--- config.mk ---
export PLATFORM = asap7
export DESIGN_NAME = md_ctrl_flat
export DESIGN_NICKNAME = d
export VERILOG_FILES = /design/src/rtl/md_if.sv /design/src/rtl/md_ctrl.sv /design/src/flat_wrapper.sv
export SDC_FILE = /design/constraint.sdc
export NUM_CORES = 1
export LEC_CHECK = 0
export BUFFER_PORTS_ARGS = -buffer_cell BUFx2_ASAP7_75t_R
export CAP_MARGIN = 15
export CORE_ASPECT_RATIO = 0.75
export CORE_MARGIN = 2
export CORE_UTILIZATION = 40
export CORNER = TC
export DETAILED_ROUTE_END_ITERATION = 12
export PLACE_DENSITY = 0.63
export SETUP_SLACK_MARGIN = 2.0
export SLEW_MARGIN = 20
export SYNTH_ARGS = -nofsm -noshare
export SYNTH_HDL_FRONTEND = slang
export SYNTH_SLANG_ARGS = --single-unit
--- constraint.sdc ---
# times in ps, capacitances in fF
create_clock -name clk -period 1575 [get_ports clk]
set_input_delay 315 -clock clk [delete_from_list [all_inputs] [get_ports clk]]
set_output_delay 315 -clock clk [all_outputs]
set_load 5 [all_outputs]
--- src/rtl/md_if.sv ---
// EX-stage to multiply/divide controller connection: issue, flush, stall and
// the HI/LO result pair.
interface md_if #(
    parameter int DATA_W = 32
) ();
    logic              start_i;
    logic [2:0]        op_i;
    logic [DATA_W-1:0] a_i;
    logic [DATA_W-1:0] b_i;
    logic              flush_i;
    logic              stall_o;
    logic              done_o;
    logic [DATA_W-1:0] hi_o;
    logic [DATA_W-1:0] lo_o;

    modport master (
        output start_i, op_i, a_i, b_i, flush_i,
        input  stall_o, done_o, hi_o, lo_o
    );

    modport slave (
        input  start_i, op_i, a_i, b_i, flush_i,
        output stall_o, done_o, hi_o, lo_o
    );
endinterface

--- src/rtl/md_ctrl.sv ---
// Iterative MIPS multiply/divide unit: shift-add multiply, restoring divide,
// sign fix-up on magnitudes, and ownership of the HI/LO register pair.
module md_ctrl #(
    parameter int DATA_W = 32,
    parameter int CNT_W  = 6
) (
    input  logic clk,
    input  logic rst_n,
    md_if.slave  bus
);

    typedef enum logic [1:0] {
        S_IDLE = 2'd0,
        S_RUN  = 2'd1,
        S_FIX  = 2'd2,
        S_WB   = 2'd3
    } state_t;

    state_t              state_q, state_d;
    logic [CNT_W-1:0]    cnt_q, cnt_d;
    logic [2*DATA_W-1:0] prod_q, prod_d;
    logic [DATA_W-1:0]   opnd_q, opnd_d;
    logic                is_div_q, is_div_d;
    logic                signed_q, signed_d;
    logic                sign_a_q, sign_a_d;
    logic                sign_b_q, sign_b_d;
    logic                div0_q, div0_d;
    logic [DATA_W-1:0]   hi_q, hi_d;
    logic [DATA_W-1:0]   lo_q, lo_d;
    logic                done_q, done_d;

    // Issue-side operand conditioning: magnitudes for signed ops, raw bits otherwise.
    logic                signed_op_s;
    logic                neg_a_s;
    logic                neg_b_s;
    logic [DATA_W-1:0]   abs_a_s;
    logic [DATA_W-1:0]   abs_b_s;

    assign signed_op_s = ~bus.op_i[0];
    assign neg_a_s     = signed_op_s & bus.a_i[DATA_W-1];
    assign neg_b_s     = signed_op_s & bus.b_i[DATA_W-1];
    assign abs_a_s     = neg_a_s ? (~bus.a_i + {{(DATA_W-1){1'b0}}, 1'b1}) : bus.a_i;
    assign abs_b_s     = neg_b_s ? (~bus.b_i + {{(DATA_W-1){1'b0}}, 1'b1}) : bus.b_i;

    // Multiply step: add multiplicand into the upper half when the low bit is set, then shift right.
    logic [DATA_W:0]     mul_sum_s;
    logic [2*DATA_W-1:0] mul_next_s;

    assign mul_sum_s  = {1'b0, prod_q[2*DATA_W-1:DATA_W]}
                      + (prod_q[0] ? {1'b0, opnd_q} : {(DATA_W+1){1'b0}});
    assign mul_next_s = {mul_sum_s, prod_q[DATA_W-1:1]};

    // Divide step: prod holds {remainder, dividend/quotient}; quotient bits enter at the bottom.
    logic [DATA_W:0]     rem_sh_s;
    logic [DATA_W:0]     diff_s;
    logic                fits_s;
    logic [2*DATA_W-1:0] div_next_s;

    assign rem_sh_s   = {prod_q[2*DATA_W-1:DATA_W], prod_q[DATA_W-1]};
    assign diff_s     = rem_sh_s - {1'b0, opnd_q};
    assign fits_s     = ~diff_s[DATA_W];
    assign div_next_s = {(fits_s ? diff_s[DATA_W-1:0] : rem_sh_s[DATA_W-1:0]),
                         prod_q[DATA_W-2:0], fits_s};

    function automatic logic [DATA_W-1:0] neg_w(input logic [DATA_W-1:0] v);
        return ~v + {{(DATA_W-1){1'b0}}, 1'b1};
    endfunction

    // Next-state and datapath update for the whole controller.
    always_comb begin
        state_d  = state_q;
        cnt_d    = cnt_q;
        prod_d   = prod_q;
        opnd_d   = opnd_q;
        is_div_d = is_div_q;
        signed_d = signed_q;
        sign_a_d = sign_a_q;
        sign_b_d = sign_b_q;
        div0_d   = div0_q;
        hi_d     = hi_q;
        lo_d     = lo_q;
        done_d   = 1'b0;

        case (state_q)
            S_IDLE: begin
                if (bus.flush_i || !bus.start_i) begin
                    state_d = S_IDLE;
                end else begin
                    case (bus.op_i)
                        3'b000, 3'b001, 3'b010, 3'b011: begin
                            is_div_d = bus.op_i[1];
                            signed_d = signed_op_s;
                            sign_a_d = neg_a_s;
                            sign_b_d = neg_b_s;
                            div0_d   = bus.op_i[1] & (bus.b_i == {DATA_W{1'b0}});
                            cnt_d    = {CNT_W{1'b0}};
                            state_d  = S_RUN;
                            if (bus.op_i[1]) begin
                                prod_d = {{DATA_W{1'b0}}, abs_a_s};
                                opnd_d = abs_b_s;
                            end else begin
                                prod_d = {{DATA_W{1'b0}}, abs_b_s};
                                opnd_d = abs_a_s;
                            end
                        end
                        3'b100:  hi_d = bus.a_i;
                        3'b101:  lo_d = bus.a_i;
                        default: state_d = S_IDLE;
                    endcase
                end
            end
            S_RUN: begin
                if (bus.flush_i) begin
                    state_d = S_IDLE;
                end else begin
                    prod_d = is_div_q ? div_next_s : mul_next_s;
                    cnt_d  = cnt_q + {{(CNT_W-1){1'b0}}, 1'b1};
                    if (cnt_q == CNT_W'(DATA_W - 1)) begin
                        state_d = S_FIX;
                    end else begin
                        state_d = S_RUN;
                    end
                end
            end
            S_FIX: begin
                if (bus.flush_i) begin
                    state_d = S_IDLE;
                end else begin
                    state_d = S_WB;
                    if (is_div_q) begin
                        // A zero divisor leaves the dividend as remainder; the quotient is forced to all ones.
                        if (div0_q) begin
                            prod_d[DATA_W-1:0] = {DATA_W{1'b1}};
                        end else if (signed_q && (sign_a_q ^ sign_b_q)) begin
                            prod_d[DATA_W-1:0] = neg_w(prod_q[DATA_W-1:0]);
                        end else begin
                            prod_d[DATA_W-1:0] = prod_q[DATA_W-1:0];
                        end
                        if (signed_q && sign_a_q) begin
                            prod_d[2*DATA_W-1:DATA_W] = neg_w(prod_q[2*DATA_W-1:DATA_W]);
                        end else begin
                            prod_d[2*DATA_W-1:DATA_W] = prod_q[2*DATA_W-1:DATA_W];
                        end
                    end else if (signed_q && (sign_a_q ^ sign_b_q)) begin
                        prod_d = ~prod_q + {{(2*DATA_W-1){1'b0}}, 1'b1};
                    end else begin
                        prod_d = prod_q;
                    end
                end
            end
            S_WB: begin
                state_d = S_IDLE;
                if (bus.flush_i) begin
                    done_d = 1'b0;
                end else begin
                    hi_d   = prod_q[2*DATA_W-1:DATA_W];
                    lo_d   = prod_q[DATA_W-1:0];
                    done_d = 1'b1;
                end
            end
            default: state_d = S_IDLE;
        endcase
    end

    // State, datapath and result registers.
    always_ff @(posedge clk or negedge rst_n) begin
        if (!rst_n) begin
            state_q  <= S_IDLE;
            cnt_q    <= {CNT_W{1'b0}};
            prod_q   <= {(2*DATA_W){1'b0}};
            opnd_q   <= {DATA_W{1'b0}};
            is_div_q <= 1'b0;
            signed_q <= 1'b0;
            sign_a_q <= 1'b0;
            sign_b_q <= 1'b0;
            div0_q   <= 1'b0;
            hi_q     <= {DATA_W{1'b0}};
            lo_q     <= {DATA_W{1'b0}};
            done_q   <= 1'b0;
        end else begin
            state_q  <= state_d;
            cnt_q    <= cnt_d;
            prod_q   <= prod_d;
            opnd_q   <= opnd_d;
            is_div_q <= is_div_d;
            signed_q <= signed_d;
            sign_a_q <= sign_a_d;
            sign_b_q <= sign_b_d;
            div0_q   <= div0_d;
            hi_q     <= hi_d;
            lo_q     <= lo_d;
            done_q   <= done_d;
        end
    end

    // The hazard unit needs the stall in the issue cycle itself, so it is not registered.
    assign bus.stall_o = (state_q != S_IDLE) | (bus.start_i & ~bus.op_i[2]);
    assign bus.done_o  = done_q;
    assign bus.hi_o    = hi_q;
    assign bus.lo_o    = lo_q;

endmodule
--- src/flat_wrapper.sv ---
// flat-port wrapper written by rule: the top's interface ports become plain ports
module md_ctrl_flat 
#(
    parameter int DATA_W = 32,
    parameter int CNT_W  = 6
)
  (clk, rst_n, bus_start_i, bus_op_i, bus_a_i, bus_b_i, bus_flush_i, bus_stall_o, bus_done_o, bus_hi_o, bus_lo_o);
  md_if #(.DATA_W(DATA_W)) bus_i ();
  input  logic clk;
  input  logic rst_n;
  input wire logic [$bits(bus_i.start_i)-1:0] bus_start_i;
  input wire logic [$bits(bus_i.op_i)-1:0] bus_op_i;
  input wire logic [$bits(bus_i.a_i)-1:0] bus_a_i;
  input wire logic [$bits(bus_i.b_i)-1:0] bus_b_i;
  input wire logic [$bits(bus_i.flush_i)-1:0] bus_flush_i;
  output wire logic [$bits(bus_i.stall_o)-1:0] bus_stall_o;
  output wire logic [$bits(bus_i.done_o)-1:0] bus_done_o;
  output wire logic [$bits(bus_i.hi_o)-1:0] bus_hi_o;
  output wire logic [$bits(bus_i.lo_o)-1:0] bus_lo_o;
  assign bus_i.start_i = bus_start_i;
  assign bus_i.op_i = bus_op_i;
  assign bus_i.a_i = bus_a_i;
  assign bus_i.b_i = bus_b_i;
  assign bus_i.flush_i = bus_flush_i;
  assign bus_stall_o = bus_i.stall_o;
  assign bus_done_o = bus_i.done_o;
  assign bus_hi_o = bus_i.hi_o;
  assign bus_lo_o = bus_i.lo_o;
  md_ctrl #(.DATA_W(DATA_W), .CNT_W(CNT_W)) u_core (.clk(clk), .rst_n(rst_n), .bus(bus_i));
endmodule
==> results.cfg, run 1 <==
[sta]
final-hold-violation-count = 0
fin_crit_ps = 787
final-setup-viol-count = 0
setup_tns_ps = 0
relSlewSlack = 0.231
slew_violations = 0
fin_crit_sh = 0.500
worst_pin_slew_ps = 246
fmax_mhz = 1270
worst_slack_ps = 788
fin_skew_ps = 9.09
rsz0062_at_grt = no

[critical_path]
cp_slowest_cell = OR5x1
critPathLaunchType = input pin
r2r_cells = 13
crit_type = in2reg
cp_max_fo = 7
critical-path-max-stage-delay_ps = 74
crit_path_cell_trace = BUFx2 -> OR4x1 -> OR5x1 -> OR5x1 -> OR4x1 -> OR5x1 -> OR4x1 -> OR3x1 -> NAND2x1 -> XOR2x2 -> OA211x2 -> AOI21x1
arrival_ps = 841
end_kind = flop
required_ps = 1628

[grt]
grt_usage = 0.108
grt_pass1_vias = 20200
overflow = 0
grt_max_degree = 105
grt_pass1_wl_mm = 12.6

[clock_network]
clkTransAtPathRegs_ps = 16
cts-resized-gates = 0
clock_latency_ps = 87
cts_tree = built
cts_buffers = 17
cts_sinks = 174
cts_buffer_depth = 2
cts_root_buf = BUFx8
postCtsSetupBuffers = 0
ctsHoldBuffers = 0
htree_levels = 4

[yosys]
synth_comb_area_leader = compound AO/OA/AOI/OAI gates
synth_ff_type = DFFASRHQNx1
synth_xor_area_frac = 0.135
synth-simple-area-share = 0.234
syn_area_um2 = 282
yosysTopAreaCell = DFFASRHQNx1
synth_area_leaders = DFFASRHQNx1 23%, XNOR2x2 11%, OA211x2 6.5%
synth_compound_area_frac = 0.298
yosys.cell_count.top_type = XNOR2x2
synth-seq-area-share = 0.234
synth_adder_area_share = 0.0224
postSynth.asyncResetShare = 1.00
synth_common_cells = 201 x XNOR2x2, 187 x BUFx2, 186 x AO21x1
ys_types = 42
synthCells = 2296
yosys_warnings = 1
synth-seq-cells = 174
synth.avg_cell_area_um2 = 0.123
synth_top_area_frac = 0.234

[floorplan]
die_area_um2 = 935
die-width_um = 34.6
placementRows = 84
core_region_area_um2 = 693
pin_count = 137
dieHeight_um = 27.0
initial_utilization = 0.407

[place]
place_congestion = 0.628
io_buffers = 136
placed_area_um2 = 294
dpl_worst_slack_ps = 720
dp_hpwl_mm = 6.33

[detailed_routing]
via_per_inst = 9.01
wl_m2_mm = 3.29
drtPass1Iterations = 5
routed_wl_mm = 8.77
drtIter0Drc = 707
postRouteAntennaNets = 0
dr_wl_m4_mm = 1.43
wl_per_cell_um = 3.27
vias = 24100
drc = 0
route.m3.wl_mm = 3.86

[power_and_ir_drop]
fin_total_pwr_uw = 887
irDropWorstVdd_mv = 1.28
p_sw_frac = 0.433
leakage_uw = 0.242
pwr_density_cell_nw_per_um2 = 2930
p_int_uw = 502
p_seq_frac = 0.271
p_clk_frac = 0.163
switchingPower_uw = 384
combPwrFrac = 0.566

[min_path]
hold_class = reg2reg
hold_depth = 1

[job]
maxCapViolations = 0

[status]
status = finished, final reports clean

[final_layout]
fin_nets = 2529
drive_above_1_share = 0.406
diodes = 0
final_area_um2 = 303
syn2layout_area_growth_pct = 7.46
post-route-util = 0.437
state kept, by name, indices dropped and copies added, names as in the netlist, 2 cells and up:
name,count
u_core.prod_q,64
u_core.bus.hi_o,32
u_core.bus.lo_o,32
u_core.opnd_q,32
u_core.cnt_q,6
u_core.state_q,2
per-stage QoR:
| step | hold slack [ps] | std cells |
|---|---|---|
| detailed placement | 58.1 | 2645 |
| global route | 58.6 | 2679 |
| global placement | 57.7 | 2643 |
| floorplan | 56.0 | 2469 |
| CTS | 58.0 | 2676 |
| finish | 57.7 | 2679 |
cell families (layout without fill, tap and decap cells):
logic type      count (synthesis)  after routing
other cells                     1            174
simple gates                  723            723
buf+inv                       366            365
xor+xnor                      238            238
flops                         174            174
compound gates                747            747
fa+ha+maj                      47             47
final cells by class:
type / instances / area, um2
flip-flops and latches: 174 / 66.0
clock inverters: 12 / 2.29
well taps: 211 / 6.15
repair buffers: 156 / 13.1
tie cells: 174 / 7.61
inverters: 178 / 7.81
fillers: 3471 / 390
multi-input cells: 1755 / 194
clock buffers: 19 / 5.58
cell usage in the layout (no fill, tap or decap), types with 92 or more instances in the layout:
cell,instances
OR3x1,95
AO21x1,185
XNOR2x2,201
OA21x2,136
AOI21x1,104
NAND2x1,166
AND3x1,92
TIEHIx1,174
OA211x2,158
AND2x2,148
DFFASRHQNx1,174
INVx1,176
BUFx2,136
power groups by stage:
| stage | combinational, uW | sequential [uW] | clock [uW] |
|---|---|---|---|
| 6_report | 502 | 240 | 145 |
| 5_1_grt | 519 | 243 | 150 |
| 4_1_cts | 495 | 239 | 145 |
| 3_5_place_dp | 493 | 241 | 0 |
| 3_3_place_gp | 490 | 240 | 0 |
| 2_1_floorplan | 484 | 186 | 0 |
worst max-delay path: cells and delay by family:
family	cells	cell delay, ps
xor+xnor	1	32
buf+inv	1	24
simple gates	8	418
compound gates	2	46
worst paths after layout:
path	slack, ps	endpoint	from
worst max-delay path	788	u_core.prod_q[28]$_DFFE_PN0P_	bus_a_i[0]
max in group asynchronous	1101	u_core.prod_q[40]$_DFFE_PN0P_	rst_n
min in group asynchronous	242	u_core.bus.lo_o[23]$_DFFE_PN0P_	rst_n
worst min-delay path	58	u_core.bus.lo_o[25]$_DFFE_PN0P_	u_core.bus.lo_o[25]$_DFFE_PN0P_
worst max register to register	878	u_core.prod_q[47]$_DFFE_PN0P_	u_core.prod_q[0]$_DFFE_PN0P_
worst min register to register	58	u_core.bus.lo_o[25]$_DFFE_PN0P_	u_core.bus.lo_o[25]$_DFFE_PN0P_
routing by layer:
layer	up-vias	GRT usage	part of all wire
M7	-	0	0.00023
M6	4	0	0
M5	8	0.0171	0.021
M4	180	0.0484	0.16
M3	2231	0.197	0.44
M2	13500	0.269	0.38
M1	8204	-	-
(Power assumes the default switching activity.)
==> inputs of run 2 (changes only) <==
ABC_AREA = 1   (was unset)
PLACE_DENSITY = 0.62   (was 0.63)
clock period = 790 ps   (was 1575 ps; I/O delays follow)
==> results.cfg, run 2 <==
[final_layout]
diodes = 0
fin_nets = 2996
layout_common_cells = 387 x INVx1, 368 x NOR2x1, 282 x AO21x1, 277 x NAND2x1, 225 x OAI21x1
largest_register_ff_count = 64
final_common_cell = INVx1
final_area_um2 = 328
post-route-util = 0.439
regMostFlops = u_core.prod_q
drive_above_1_share = 0.192
syn2layout_area_growth_pct = 7.61

[min_path]
hold_class = reg2reg
hold_end = u_core.cnt_q[0]$_DFFE_PN0P_
hold_depth = 1
hp-start = u_core.cnt_q[0]$_DFFE_PN0P_

[yosys]
synth-seq-area-share = 0.216
synth-seq-cells = 174
syn_area_um2 = 305
synth_common_cells = 390 x INVx1, 368 x NOR2x1, 282 x AO21x1
ys_types = 46
synth_top_area_frac = 0.216
yosys_warnings = 1
synth_area_leaders = DFFASRHQNx1 22%, NOR2x1 11%, OAI21x1 8.6%
synth.avg_cell_area_um2 = 0.112
yosys.cell_count.top_type = INVx1
yosysTopAreaCell = DFFASRHQNx1
synth_ff_type = DFFASRHQNx1
postSynth.asyncResetShare = 1.00
synthCells = 2712

[power_and_ir_drop]
p_seq_frac = 0.208
combPwrFrac = 0.657
fin_total_pwr_uw = 2200
switchingPower_uw = 1170
pwr_density_cell_nw_per_um2 = 6710
p_int_uw = 1030
p_sw_frac = 0.530
p_clk_frac = 0.135
leakage_uw = 0.225
irDropWorstVdd_mv = 2.61

[critical_path]
crit_type = reg2reg
r2r-end = u_core.prod_q[14]$_DFFE_PN0P_
worstReg2RegStart = u_core.state_q[1]$_DFFE_PN0P_
r2r_cells = 8
critical-path-max-stage-delay_ps = 131
critPathLaunchType = flop
cp_slowest_cell = NOR2x1
end_kind = flop
crit_path_cell_trace = INVx1 -> NOR2x1 -> BUFx3 -> NOR2x1 -> INVx1 -> AO21x1 -> AO21x1 -> AOI22x1
arrival_ps = 622
required_ps = 850
regToRegSetupSlack_ps = 227
cp_max_fo = 28

[detailed_routing]
drtIter0Drc = 816
wl_m2_mm = 3.70
route.m3.wl_mm = 4.12
routed_wl_mm = 9.75
drtPass1Iterations = 4
dr_wl_m4_mm = 1.76
drc = 0
wl_per_cell_um = 3.09
via_per_inst = 8.22
postRouteAntennaNets = 0
vias = 25900

[clock_network]
cts_buffers = 17
clkTransAtPathRegs_ps = 15
cts_root_buf = BUFx8
cts_buffer_depth = 2
htree_levels = 4
clock_latency_ps = 85
cts-resized-gates = 0
cts_sinks = 174
ctsHoldBuffers = 0
postCtsSetupBuffers = 0
cts_tree = built

[grt]
grt_pass1_vias = 21700
grt_usage = 0.114
grt_max_degree = 111
grt_pass1_wl_mm = 13.8
overflow = 0

[floorplan]
initial_utilization = 0.408
core_region_area_um2 = 747
pin_count = 137
dieHeight_um = 27.9
placementRows = 87
die_area_um2 = 1000
die-width_um = 35.9

[sta]
setup_tns_ps = 0
fmax_mhz = 1780
final-setup-viol-count = 0
rsz0062_at_grt = no
fin_crit_sh = 0.712
relSlewSlack = 0.235
fin_crit_ps = 563
final-hold-violation-count = 0
slew_violations = 0
fin_skew_ps = 8.89
worst_slack_ps = 227
worst_pin_slew_ps = 245

[place]
dpl_worst_slack_ps = 222
place_congestion = 0.671
io_buffers = 136
placed_area_um2 = 319
dp_hpwl_mm = 7.91

[job]
maxCapViolations = 0

[status]
status = finished, final reports clean
-- run 2: cell types whose count changed after synthesis, sizes merged, moves of 43 or more --
cell	previous run	this run
OR2	57	13
NAND2	166	291
AND2	148	66
OR3	95	46
OA211	158	13
NOR2	61	377
XNOR2	201	33
INV	178	398
MAJ	45	2
AO21	186	282
BUF	188	142
AOI21	104	207
XOR2	37	102
OAI21	45	225
-- run 2: worst max path at each step --
stage                                            endpoint  slack [ps]                          start
final                       u_core.prod_q[14]$_DFFE_PN0P_         227  u_core.state_q[1]$_DFFE_PN0P_
after global routing        u_core.prod_q[14]$_DFFE_PN0P_         218  u_core.state_q[1]$_DFFE_PN0P_
after CTS                   u_core.prod_q[14]$_DFFE_PN0P_         248  u_core.state_q[1]$_DFFE_PN0P_
after detailed placement  u_core.bus.lo_o[31]$_DFFE_PN0P_         222                    bus_op_i[1]
after global placement     u_core.bus.lo_o[1]$_DFFE_PN0P_         224                    bus_op_i[1]
after floorplan             u_core.prod_q[24]$_DFFE_PN0P_         347                     bus_a_i[0]
-- run 2: layer usage --
layer / part of all wire / vias up / global-route usage
M1: - / 9136 / -
M2: 0.38 / 14400 / 0.292
M3: 0.42 / 2239 / 0.198
M4: 0.18 / 140 / 0.0560
M5: 0.016 / 4 / 0.0123
M6: 0.00021 / 0 / 0
M7: 0 / - / 0
-- run 2: power groups by stage --
stage          Combinational (uW)  Clock, uW  Sequential (uW)
2_1_floorplan                1300          0              399
3_3_place_gp                 1420          0              460
3_5_place_dp                 1430          0              461
4_1_cts                      1430        299              457
5_1_grt                      1500        308              463
6_report                     1450        297              459
-- run 2: critical path, delay by kind of cell, from the launching register on --
| kind | cells | cell delay, ps |
|---|---|---|
| flops | 1 | 79 |
| compound gates | 3 | 84 |
| simple gates | 2 | 150 |
| buf+inv | 3 | 199 |
-- run 2: kinds of logic after synthesis --
family                     count (synthesis)  synth area share
other                                      1          0.000144
AOI/OAI and AO/OA                        923             0.330
adders and majority gates                  4           0.00220
DFF                                      174             0.216
xor gates and xnor gates                 135            0.0713
and+or+nand+nor                          935             0.284
buffers and inverters                    540            0.0964
-- run 2: final cells by class --
cell class / count / area, um2
Clock buffer: 18 / 5.51
Clock inverter: 14 / 2.55
Fill cell: 3918 / 419
Inverter: 398 / 17.6
Multi-Input combinational cell: 1997 / 209
Sequential cell: 174 / 66.0
Tap cell: 218 / 6.36
Tie cell: 174 / 7.61
Timing Repair Buffer: 161 / 13.0
-- run 2: per-stage QoR --
stage / hold slack [ps] / instances
after floorplan: 63.6 / 2885
after detailed placement: 68.2 / 3119
after CTS: 67.6 / 3151
after global routing: 70.4 / 3154
final: 67.1 / 3154
after global placement: 65.5 / 3119
==> inputs of run 3 (changes only) <==
clock period = 550 ps   (was 790 ps; I/O delays follow)
==> results.cfg, run 3 (same netlist as run 2, synthesis figures left out) <==
[clock_network]
ctsHoldBuffers = 0
htree_levels = 4
clkTransAtPathRegs_ps = 15
clock_latency_ps = 86
cts_buffer_depth = 2
postCtsSetupBuffers = 0
cts-resized-gates = 0
cts_sinks = 174
cts_tree = built
cts_root_buf = BUFx8
cts_buffers = 17

[final_layout]
final_common_cell = INVx1
largest_register_ff_count = 64
fin_nets = 3022
stdcell_count = 3180
final_area_um2 = 330
syn2layout_area_growth_pct = 8.42
regMostFlops = u_core.prod_q
layout_common_cells = 387 x INVx1, 368 x NOR2x1, 282 x AO21x1, 277 x NAND2x1, 225 x OAI21x1
n_fill_cell = 3938
multi_input_area_um2 = 209
seqCellArea_um2 = 66.0
post-route-util = 0.442
diodes = 0
drive_above_1_share = 0.200

[min_path]
hold_class = in2async

[critical_path]
required_ps = 606
cp_max_fo = 14
setup.worst_path.end = u_core.prod_q[63]$_DFFE_PN0P_
crit_path_cell_trace = INVx1 -> NAND2x1 -> INVx1 -> FAx1 -> INVx1 -> AOI21x1 -> OAI21x1 -> OAI21x1 -> NAND2x1 -> AOI21x1 -> OAI21x1 -> NAND2x2 -> BUFx6f -> AOI21x1 -> AOI21x1 -> AOI21x1 -> OAI21x1
critical-path-max-stage-delay_ps = 70
end_kind = flop
path_depth = 17
startpoint = u_core.opnd_q[0]$_DFFE_PN0P_
critPathLaunchType = flop
path_buf_inv = 4
cp_common_cell = AOI21x1
regToRegSetupSlack_ps = 46
worstReg2RegStart = u_core.opnd_q[0]$_DFFE_PN0P_
r2r-end = u_core.prod_q[63]$_DFFE_PN0P_
arrival_ps = 560
crit_type = reg2reg
crit_family = compound AO/OA/AOI/OAI gates
r2r_cells = 17
cp_slowest_cell = DFFASRHQNx1

[detailed_routing]
drtPass1Iterations = 4
via_per_inst = 8.23
vias = 26200
postRouteAntennaNets = 0
wl_per_cell_um = 3.10
drtIter0Drc = 649
routed_wl_mm = 9.87
drc = 0

[power_and_ir_drop]
irDropWorstVdd_mv = 4.13
pwr_density_cell_nw_per_um2 = 9640
p_clk_frac = 0.134
combPwrFrac = 0.661
switchingPower_uw = 1680
p_seq_frac = 0.205
leakage_uw = 0.227
p_sw_frac = 0.527
p_int_uw = 1500

[grt]
grt_pass1_wl_mm = 14.0
grt_pass1_vias = 22100
grt_max_degree = 87
grt_usage = 0.115
overflow = 0

[sta]
slew_violations = 0
worst_pin_slew_ps = 252
fin_crit_ps = 504
final-setup-viol-count = 0
fmax_mhz = 1980
rsz0062_at_grt = no
setup_tns_ps = 0
worst_slack_ps = 46.2
relSlewSlack = 0.212
final-hold-violation-count = 0
fin_skew_ps = 8.34
fin_crit_sh = 0.916

[floorplan]
initial_utilization = 0.408
core_region_area_um2 = 747
pin_count = 137
die-width_um = 35.9
placementRows = 87
die_area_um2 = 1000
dieHeight_um = 27.9

[place]
place_inst = 3148
dp_hpwl_mm = 8.01
io_buffers = 136
dpl_worst_slack_ps = 64.5
placed_area_um2 = 322
place_congestion = 0.686

[status]
status = finished, final reports clean

[job]
maxCapViolations = 0
==> run 3: cell count changes in the layout (fill, tap and decap cells not counted), moves of 2 or more <==
cell          previous run  this run
CKINVDCx5p33             2         4
BUFx6f                   0        10
BUFx3                   21        40
BUFx12f                  2         0
==> run 3: layout make-up <==
| cell class | instances | share of cell area |
|---|---|---|
| Sequential cell | 174 | 0.200 |
| Timing Repair Buffer | 187 | 0.0458 |
| Clock buffer | 18 | 0.0166 |
| Multi-Input combinational cell | 1997 | 0.634 |
| Tap cell | 218 | 0.0192 |
| Inverter | 398 | 0.0533 |
| Tie cell | 174 | 0.0230 |
| Clock inverter | 14 | 0.00878 |
==> run 3: worst min path at each step <==
stage | startpoint | to | cells past startpoint
floorplan | u_core.cnt_q[0]$_DFFE_PN0P_ | u_core.cnt_q[0]$_DFFE_PN0P_ | 1
CTS | rst_n | u_core.bus.lo_o[10]$_DFFE_PN0P_ | 1
detailed placement | u_core.cnt_q[0]$_DFFE_PN0P_ | u_core.cnt_q[0]$_DFFE_PN0P_ | 1
finish | rst_n | u_core.cnt_q[1]$_DFFE_PN0P_ | 1
global placement | u_core.cnt_q[0]$_DFFE_PN0P_ | u_core.cnt_q[0]$_DFFE_PN0P_ | 1
global route | rst_n | u_core.cnt_q[1]$_DFFE_PN0P_ | 1
==> run 3: per-stage QoR <==
stage | hold WS (ps) | total power (uW)
floorplan | 63.6 | 2440
global placement | 65.3 | 2720
detailed placement | 66.2 | 2730
CTS | 44.0 | 3160
global route | 37.1 | 3290
finish | 38.1 | 3180
==> run 3: power groups by stage <==
stage / clock network [uW] / registers (uW) / logic, uW
final: 428 / 653 / 2100
after global placement: 0 / 656 / 2070
after CTS: 429 / 650 / 2080
after global routing: 443 / 660 / 2180
after detailed placement: 0 / 657 / 2080
after floorplan: 0 / 573 / 1870
==> run 3: per-layer routing <==
layer | vias up | global-route usage | wire, um
M6 | 0 | 0 | 3
M4 | 143 | 0.0605 | 1830
M2 | 14400 | 0.294 | 3740
M1 | 9192 | - | -
M7 | - | 0 | 0
M5 | 8 | 0.0136 | 178
M3 | 2407 | 0.200 | 4110
